[src/rtl/rv_fetch_branch_unit_if.sv]
`timescale 1ns/1ps
`default_nettype none
// ============================================================================
//  Module      : rv_fetch_branch_unit_if
//  Description : Bundle of the fetch/branch unit's external signals.
//                - imem request channel:   imem_req_valid/addr/ready
//                - imem response channel:  imem_rsp_valid/data
//                - decode handshake:       if_valid/pc/instr/ready
//                - execute resolution:     ex_valid/kind/funct3/pc/rs1/rs2/imm
//                - control outputs:        redirect, trap, trap_pc
//                modport master: the fetch/branch unit itself.
//                modport slave : the surrounding imem/decode/execute logic.
//  Revision    : 1.0 - initial release
// ============================================================================
interface rv_fetch_branch_unit_if #(
    parameter int PC_WIDTH = 8,
    parameter int XLEN     = 32
);
    logic                imem_req_valid;
    logic [PC_WIDTH-1:0] imem_req_addr;
    logic                imem_req_ready;
    logic                imem_rsp_valid;
    logic [31:0]         imem_rsp_data;

    logic                if_valid;
    logic [PC_WIDTH-1:0] if_pc;
    logic [31:0]         if_instr;
    logic                if_ready;

    logic                ex_valid;
    logic [1:0]          ex_kind;
    logic [2:0]          ex_funct3;
    logic [PC_WIDTH-1:0] ex_pc;
    logic [XLEN-1:0]     ex_rs1;
    logic [XLEN-1:0]     ex_rs2;
    logic [XLEN-1:0]     ex_imm;

    logic                redirect;
    logic                trap;
    logic [PC_WIDTH-1:0] trap_pc;

    modport master (
        output imem_req_valid, imem_req_addr,
        input  imem_req_ready, imem_rsp_valid, imem_rsp_data,
        output if_valid, if_pc, if_instr,
        input  if_ready,
        input  ex_valid, ex_kind, ex_funct3, ex_pc, ex_rs1, ex_rs2, ex_imm,
        output redirect, trap, trap_pc
    );

    modport slave (
        input  imem_req_valid, imem_req_addr,
        output imem_req_ready, imem_rsp_valid, imem_rsp_data,
        input  if_valid, if_pc, if_instr,
        output if_ready,
        output ex_valid, ex_kind, ex_funct3, ex_pc, ex_rs1, ex_rs2, ex_imm,
        input  redirect, trap, trap_pc
    );
endinterface
`default_nettype wire

[src/rtl/rv_fetch_branch_unit.sv]
`timescale 1ns/1ps
`default_nettype none
// ============================================================================
//  Module      : rv_fetch_branch_unit
//  Description : RV32I instruction fetch and control-flow resolution.
//                Keeps the PC, issues single-outstanding fetches to a
//                variable-latency imem, hands words to decode over
//                valid/ready, resolves branches/JAL/JALR and squashes
//                wrong-path fetches on redirect.
//  Ports       : clk    - rising-edge clock
//                reset  - synchronous, active-high
//                bus    - rv_fetch_branch_unit_if.master (imem, decode,
//                         execute and redirect/trap signals)
//  Config      : MISALIGN_TRAP_EN - when defined, a taken target with
//                nonzero low two bits pulses trap and halts fetch until
//                reset; when undefined the low target bits are forced to 00.
//  Revision    : 1.0 - initial release
// ============================================================================
module rv_fetch_branch_unit #(
    parameter int                  PC_WIDTH = 8,
    parameter int                  XLEN     = 32,
    parameter logic [PC_WIDTH-1:0] RESET_PC = '0
) (
    input  wire logic               clk,
    input  wire logic               reset,
    rv_fetch_branch_unit_if.master  bus
);

    localparam logic [1:0] c_KIND_BRANCH = 2'b00;
    localparam logic [1:0] c_KIND_JAL    = 2'b01;
    localparam logic [1:0] c_KIND_JALR   = 2'b10;

    localparam logic [PC_WIDTH-1:0] c_PC_STEP    = PC_WIDTH'(4);
    localparam logic [PC_WIDTH-1:0] c_BIT0_MASK  = PC_WIDTH'(1);
`ifndef MISALIGN_TRAP_EN
    localparam logic [PC_WIDTH-1:0] c_ALIGN_MASK = PC_WIDTH'(3);
`endif

    typedef enum logic [2:0] {
        S_IDLE = 3'd0,
        S_REQ  = 3'd1,
        S_WAIT = 3'd2,
        S_HOLD = 3'd3
`ifdef MISALIGN_TRAP_EN
        ,
        S_HALT = 3'd4
`endif
    } state_t;

    state_t              state_q, state_d;
    logic [PC_WIDTH-1:0] pc_q, pc_d;
    logic                drop_q, drop_d;
    logic [PC_WIDTH-1:0] if_pc_q, if_pc_d;
    logic [31:0]         if_instr_q, if_instr_d;

    // ------------------------------------------------------------------
    // Branch condition and target resolution (purely combinational)
    // ------------------------------------------------------------------
    logic                w_br_taken;
    logic                w_taken;
    logic                w_redirect;
    logic [PC_WIDTH-1:0] w_jalr_sum;
    logic [PC_WIDTH-1:0] w_raw_target;
    logic [PC_WIDTH-1:0] w_target;
    logic                w_misalign;

    always_comb begin
        w_br_taken = 1'b0;
        unique case (bus.ex_funct3)
            3'b000:  w_br_taken = (bus.ex_rs1 == bus.ex_rs2);
            3'b001:  w_br_taken = (bus.ex_rs1 != bus.ex_rs2);
            3'b100:  w_br_taken = ($signed(bus.ex_rs1) <  $signed(bus.ex_rs2));
            3'b101:  w_br_taken = ($signed(bus.ex_rs1) >= $signed(bus.ex_rs2));
            3'b110:  w_br_taken = (bus.ex_rs1 <  bus.ex_rs2);
            3'b111:  w_br_taken = (bus.ex_rs1 >= bus.ex_rs2);
            default: w_br_taken = 1'b0;   // 010/011 are not branch encodings
        endcase
    end

    assign w_taken    = ((bus.ex_kind == c_KIND_BRANCH) && w_br_taken)
                      || (bus.ex_kind == c_KIND_JAL)
                      || (bus.ex_kind == c_KIND_JALR);
    assign w_redirect = bus.ex_valid & w_taken;

    // Only the low PC_WIDTH bits of rs1+imm survive, so add at that width.
    assign w_jalr_sum   = bus.ex_rs1[PC_WIDTH-1:0] + bus.ex_imm[PC_WIDTH-1:0];
    assign w_raw_target = (bus.ex_kind == c_KIND_JALR)
                        ? (w_jalr_sum & ~c_BIT0_MASK)
                        : (bus.ex_pc + bus.ex_imm[PC_WIDTH-1:0]);

`ifdef MISALIGN_TRAP_EN
    logic                r_trap_q, r_trap_d;
    logic [PC_WIDTH-1:0] trap_pc_q, trap_pc_d;

    assign w_target   = w_raw_target;
    // A halted unit raises no further traps, keeping the pulse single.
    assign w_misalign = w_redirect && (w_raw_target[1:0] != 2'b00)
                      && (state_q != S_HALT);
    assign bus.trap    = r_trap_q;
    assign bus.trap_pc = trap_pc_q;
`else
    assign w_target    = w_raw_target & ~c_ALIGN_MASK;
    assign w_misalign  = 1'b0;
    assign bus.trap    = 1'b0;
    assign bus.trap_pc = '0;
`endif

    // ------------------------------------------------------------------
    // Fetch FSM: next state and outputs
    // ------------------------------------------------------------------
    logic w_req_valid;
    logic w_if_valid;

    always_comb begin
        state_d     = state_q;
        pc_d        = pc_q;
        drop_d      = drop_q;
        if_pc_d     = if_pc_q;
        if_instr_d  = if_instr_q;
        w_req_valid = 1'b0;
        w_if_valid  = 1'b0;
`ifdef MISALIGN_TRAP_EN
        r_trap_d    = 1'b0;
        trap_pc_d   = trap_pc_q;
`endif

        if (w_redirect) begin
            pc_d = w_target;
        end

        unique case (state_q)
            S_IDLE: begin
                state_d = S_REQ;
            end
            S_REQ: begin
                w_req_valid = 1'b1;
                if (bus.imem_req_ready) begin
                    state_d = S_WAIT;
                    // The accepted request is now wrong-path; eat its reply.
                    if (w_redirect) begin
                        drop_d = 1'b1;
                    end
                end
            end
            S_WAIT: begin
                if (bus.imem_rsp_valid) begin
                    if (drop_q || w_redirect) begin
                        state_d = S_REQ;
                        drop_d  = 1'b0;
                    end else begin
                        state_d    = S_HOLD;
                        if_pc_d    = pc_q;
                        if_instr_d = bus.imem_rsp_data;
                    end
                end else if (w_redirect) begin
                    drop_d = 1'b1;
                end
            end
            S_HOLD: begin
                // Suppressed during redirect so decode never takes the
                // wrong-path word.
                w_if_valid = ~w_redirect;
                if (w_redirect) begin
                    state_d = S_REQ;
                end else if (bus.if_ready) begin
                    state_d = S_REQ;
                    pc_d    = pc_q + c_PC_STEP;
                end
            end
            default: begin
                state_d = state_q;
            end
        endcase

`ifdef MISALIGN_TRAP_EN
        if (w_misalign) begin
            state_d   = S_HALT;
            drop_d    = 1'b0;
            r_trap_d  = 1'b1;
            trap_pc_d = w_target;
        end
`endif
    end

    always_ff @(posedge clk) begin
        if (reset) begin
            state_q    <= S_IDLE;
            pc_q       <= RESET_PC;
            drop_q     <= 1'b0;
            if_pc_q    <= '0;
            if_instr_q <= '0;
        end else begin
            state_q    <= state_d;
            pc_q       <= pc_d;
            drop_q     <= drop_d;
            if_pc_q    <= if_pc_d;
            if_instr_q <= if_instr_d;
        end
    end

`ifdef MISALIGN_TRAP_EN
    always_ff @(posedge clk) begin
        if (reset) begin
            r_trap_q  <= 1'b0;
            trap_pc_q <= '0;
        end else begin
            r_trap_q  <= r_trap_d;
            trap_pc_q <= trap_pc_d;
        end
    end
`endif

    // Address is zeroed when no request is offered so idle outputs read 0.
    assign bus.imem_req_valid = w_req_valid;
    assign bus.imem_req_addr  = w_req_valid ? pc_q : '0;
    assign bus.if_valid       = w_if_valid;
    assign bus.if_pc          = if_pc_q;
    assign bus.if_instr       = if_instr_q;
    assign bus.redirect       = w_redirect;

endmodule
`default_nettype wire

[src/flat_wrapper.sv]
// flat-port wrapper written by rule: the top's interface ports become plain ports
module rv_fetch_branch_unit_flat 
#(
    parameter int                  PC_WIDTH = 8,
    parameter int                  XLEN     = 32,
    parameter logic [PC_WIDTH-1:0] RESET_PC = '0
)
  (clk, reset, bus_imem_req_valid, bus_imem_req_addr, bus_imem_req_ready, bus_imem_rsp_valid, bus_imem_rsp_data, bus_if_valid, bus_if_pc, bus_if_instr, bus_if_ready, bus_ex_valid, bus_ex_kind, bus_ex_funct3, bus_ex_pc, bus_ex_rs1, bus_ex_rs2, bus_ex_imm, bus_redirect, bus_trap, bus_trap_pc);
  rv_fetch_branch_unit_if #(.PC_WIDTH(PC_WIDTH), .XLEN(XLEN)) bus_i ();
  input  wire logic clk;
  input  wire logic reset;
  output wire logic [$bits(bus_i.imem_req_valid)-1:0] bus_imem_req_valid;
  output wire logic [$bits(bus_i.imem_req_addr)-1:0] bus_imem_req_addr;
  input wire logic [$bits(bus_i.imem_req_ready)-1:0] bus_imem_req_ready;
  input wire logic [$bits(bus_i.imem_rsp_valid)-1:0] bus_imem_rsp_valid;
  input wire logic [$bits(bus_i.imem_rsp_data)-1:0] bus_imem_rsp_data;
  output wire logic [$bits(bus_i.if_valid)-1:0] bus_if_valid;
  output wire logic [$bits(bus_i.if_pc)-1:0] bus_if_pc;
  output wire logic [$bits(bus_i.if_instr)-1:0] bus_if_instr;
  input wire logic [$bits(bus_i.if_ready)-1:0] bus_if_ready;
  input wire logic [$bits(bus_i.ex_valid)-1:0] bus_ex_valid;
  input wire logic [$bits(bus_i.ex_kind)-1:0] bus_ex_kind;
  input wire logic [$bits(bus_i.ex_funct3)-1:0] bus_ex_funct3;
  input wire logic [$bits(bus_i.ex_pc)-1:0] bus_ex_pc;
  input wire logic [$bits(bus_i.ex_rs1)-1:0] bus_ex_rs1;
  input wire logic [$bits(bus_i.ex_rs2)-1:0] bus_ex_rs2;
  input wire logic [$bits(bus_i.ex_imm)-1:0] bus_ex_imm;
  output wire logic [$bits(bus_i.redirect)-1:0] bus_redirect;
  output wire logic [$bits(bus_i.trap)-1:0] bus_trap;
  output wire logic [$bits(bus_i.trap_pc)-1:0] bus_trap_pc;
  assign bus_imem_req_valid = bus_i.imem_req_valid;
  assign bus_imem_req_addr = bus_i.imem_req_addr;
  assign bus_i.imem_req_ready = bus_imem_req_ready;
  assign bus_i.imem_rsp_valid = bus_imem_rsp_valid;
  assign bus_i.imem_rsp_data = bus_imem_rsp_data;
  assign bus_if_valid = bus_i.if_valid;
  assign bus_if_pc = bus_i.if_pc;
  assign bus_if_instr = bus_i.if_instr;
  assign bus_i.if_ready = bus_if_ready;
  assign bus_i.ex_valid = bus_ex_valid;
  assign bus_i.ex_kind = bus_ex_kind;
  assign bus_i.ex_funct3 = bus_ex_funct3;
  assign bus_i.ex_pc = bus_ex_pc;
  assign bus_i.ex_rs1 = bus_ex_rs1;
  assign bus_i.ex_rs2 = bus_ex_rs2;
  assign bus_i.ex_imm = bus_ex_imm;
  assign bus_redirect = bus_i.redirect;
  assign bus_trap = bus_i.trap;
  assign bus_trap_pc = bus_i.trap_pc;
  rv_fetch_branch_unit #(.PC_WIDTH(PC_WIDTH), .XLEN(XLEN), .RESET_PC(RESET_PC)) u_core (.clk(clk), .reset(reset), .bus(bus_i));
endmodule
[config.mk]
export PLATFORM = asap7
export DESIGN_NAME = rv_fetch_branch_unit_flat
export DESIGN_NICKNAME = d
export VERILOG_FILES = /design/src/rtl/rv_fetch_branch_unit_if.sv /design/src/rtl/rv_fetch_branch_unit.sv /design/src/flat_wrapper.sv
export SDC_FILE = /design/constraint.sdc
export NUM_CORES = 1
export LEC_CHECK = 0
export BUFFER_PORTS_ARGS = -buffer_cell BUFx4_ASAP7_75t_R
export CORE_MARGIN = 2.5
export CORE_UTILIZATION = 40
export CORNER = BC
export DETAILED_ROUTE_END_ITERATION = 10
export GPL_TIMING_DRIVEN = 1
export PLACE_DENSITY_LB_ADDON = 0.3
export RECOVER_POWER = 25
export SLEW_MARGIN = 40
export SYNTH_ARGS = -nofsm -noshare
export SYNTH_HDL_FRONTEND = slang
export SYNTH_SLANG_ARGS = --single-unit
export TNS_END_PERCENT = 20
[constraint.sdc]
# times in ps, capacitances in fF
create_clock -name clk -period 650 [get_ports clk]
set_input_delay 32.5 -clock clk [delete_from_list [all_inputs] [get_ports clk]]
set_output_delay 32.5 -clock clk [all_outputs]
set_load 2 [all_outputs]
==> results.json <==
{
  "status": "finished clean",
  "synth_top_area_share": 0.251,
  "timing.final.crit_share": 0.568,
  "grt_setup_unrepaired": "no",
  "clock_tree.root_cell": "BUFx4",
  "worst_slack_ps": 281,
  "finalMaxSlewViolations": 0,
  "ir_drop_v": 0.00152,
  "cp-end-kind": "output pin",
  "num_antenna_cells": 0,
  "rrSetupSlack_ps": 348,
  "grt_usage": 0.0656,
  "cts.sinks": 51,
  "port-buffer-count": 173,
  "startpoint_type": "primary input",
  "routed_via_density": 6.48,
  "drive_gt1_frac": 0.525,
  "htree_levels": 2,
  "final-setup-viol-count": 0,
  "cts_resized": 0,
  "cts_tree": "done",
  "grt_max_degree": 42,
  "final_cells": 759,
  "mostFrequentLayoutCells": "BUFx4 (178), INVx1 (101), OA211x2 (55)",
  "pre_cts_slack_ps": 277,
  "place_congestion": 0.547,
  "p_total_mw": 0.333,
  "syn_avg_cell_area_um2": 0.117,
  "post_drt_wl_per_cell_um": 2.16,
  "hold_end": "u_core.drop_q",
  "r2r-start": "u_core.state_q[1]",
  "drt-total-wl_um": 1640,
  "coreArea_um2": 144,
  "r2r-end": "u_core.bus.if_instr[27]",
  "critical_path_required_ps": 618,
  "fp-row-count": 44,
  "p_per_area_nw_per_um2": 4220,
  "fp.dieW_um": 17.2,
  "dieHeight_um": 17.2,
  "postCtsHoldBufs": 1,
  "drc": 0,
  "fin_setup_tns_ps": 0,
  "period_minus_slack_ps": 369,
  "hpwl_um": 1440,
  "cp.arrival_ps": 337,
  "synth_area_leaders": "DFFHQNx1 (25%), OA211x2 (11%), XNOR2x2 (9.5%)",
  "drtIter0Drc": 175,
  "cts_buffers": 5,
  "first_pass_iters": 4,
  "holdCritStartpoint": "bus_imem_rsp_valid",
  "hold_viol": 0,
  "worstMarginPinSlew_ps": 125,
  "ant_nets": 0,
  "nets": 827,
  "yosys_warnings": 1,
  "rr_worst_depth": 5,
  "syn_inst": 505,
  "areaGrowthSynthToFinish_pct": 33.2,
  "die_area_um2": 294,
  "synth-simple-area-share": 0.164,
  "yosys.area.top_type": "DFFHQNx1",
  "synth_comb_area_leader": "compound AO/OA/AOI/OAI gates",
  "p_leak_nw": 56.7,
  "clk_pin_slew_ps": 22,
  "cts_setup_buffers": 0,
  "io_pins": 207,
  "synthXorXnorAreaFrac": 0.113,
  "start_util": 0.412,
  "min_delay_path_depth": 2,
  "vias": 4919,
  "grt_pass1_vias": 4954,
  "max_freq_ghz": 2.71,
  "cts_buffer_depth": 2,
  "dpl.cell_count": 750,
  "maxCapViolCount": 0,
  "yosysUniqueCellTypes": 38,
  "criticalPathCategory": "in2out",
  "gr-total-overflow": 0,
  "cp_max_fo": 10,
  "hold_class": "in2reg",
  "yosys.area_share.adder": 0.0789,
  "synth_area_um2": 59.2,
  "synth-compound-area-share": 0.273,
  "ys_seq_area_frac": 0.251,
  "clock_skew_ps": 2.99,
  "grt_pass1_wl_um": 2510,
  "insertion_delay_ps": 45,
  "layout_commonest_cell": "BUFx4",
  "synth_seq_cells": 51,
  "slew_headroom": 0.608
}
worst max-delay path by stage:
stage | start | endpoint | slack [ps] | cells past startpoint
2_1_floorplan | bus_ex_rs1[0] | u_core.pc_q[7] | 330 | 16
3_3_place_gp | bus_ex_rs1[30] | u_core.bus.if_instr[25] | 188 | 12
3_5_place_dp | bus_ex_rs1[30] | u_core.bus.if_instr[26] | 277 | 15
4_1_cts | bus_ex_rs1[30] | bus_if_valid | 281 | 14
5_1_grt | bus_ex_rs1[30] | bus_if_valid | 270 | 14
6_report | bus_ex_rs1[30] | bus_if_valid | 281 | 14
area by class of cell:
| type | instances | area (µm²) |
|---|---|---|
| well taps | 88 | 2.57 |
| multi-input cells | 322 | 37.2 |
| inverters | 101 | 4.42 |
| tie cells | 9 | 0.394 |
| flip-flops and latches | 51 | 14.9 |
| fillers | 792 | 64.9 |
| clock inverters | 2 | 0.190 |
| clock buffers | 6 | 0.627 |
| repair buffers | 180 | 18.5 |
state kept, by name, indices dropped and copies added, names as in the netlist:
signal               cells
u_core.bus.if_instr     32
u_core.bus.if_pc         8
u_core.drop_q            1
u_core.pc_q              8
u_core.state_q           2
through the flow:
step	hold WS (ps)	instance area [µm²]	util
finish	2.81	78.8	0.548
global placement	38.6	77.2	0.537
global route	1.03	78.8	0.548
detailed placement	38.2	77.9	0.542
CTS	2.51	78.8	0.548
floorplan	29.2	59.5	-
cells by family (layout without fill, tap and decap cells):
| family | count (synthesis) | count (layout) |
|---|---|---|
| other | 1 | 9 |
| AND/OR/NAND/NOR | 106 | 106 |
| XOR/XNOR | 41 | 41 |
| flip-flops | 51 | 51 |
| adder cells (fa/ha/maj) | 30 | 30 |
| AO/OA/AOI/OAI | 145 | 145 |
| buffers and inverters | 131 | 289 |
per-layer routing:
metal  vias to the layer above  wire [µm]  global-route usage
M5                           6        178              0.0450
M1                        1994          -                   -
M2                        2500        557               0.123
M3                         297        645               0.109
M4                         122        261              0.0499
M6                           0          0                   0
M7                           -          0                   0
worst max-delay path, stage by stage:
cell and delay (ps):
BUFx4 17, XNOR2x2 23, AND4x1 28, AND4x2 33, AND4x1 29, OA21x2 19, OR4x2 14, XNOR2x1 16
AOI221x1 12, AO21x1 33, BUFx6f 24, BUFx6f 17, AND3x1 14, BUFx4 19
cells in the mapped netlist, drive strengths merged:
cell type / count
OA211: 55
MAJ: 20
OR3: 8
DFFHQN: 51
OR2: 3
AO22: 6
XNOR2: 41
BUF: 30
OA22: 1
AOI211: 2
AND5: 3
AOI221: 3
AO211: 2
AO21: 54
NAND2: 20
OR5: 1
AND4: 12
OA31: 1
OR4: 1
INV: 101
OAI22: 1
FA: 10
AND2: 31
AO221: 3
AO32: 1
NOR2: 2
TIELO: 1
AND3: 25
OAI21: 3
OA21: 12
AO222: 1
power breakdown:
group	leakage, nW	internal [mW]	switching, mW
Sequential	8.36	0.126	0.00351
Clock	0.614	0.0247	0.0411
Combinational	47.7	0.0806	0.0561
Total	56.7	0.232	0.101
No activity file was read; power rests on OpenSTA's default activity.
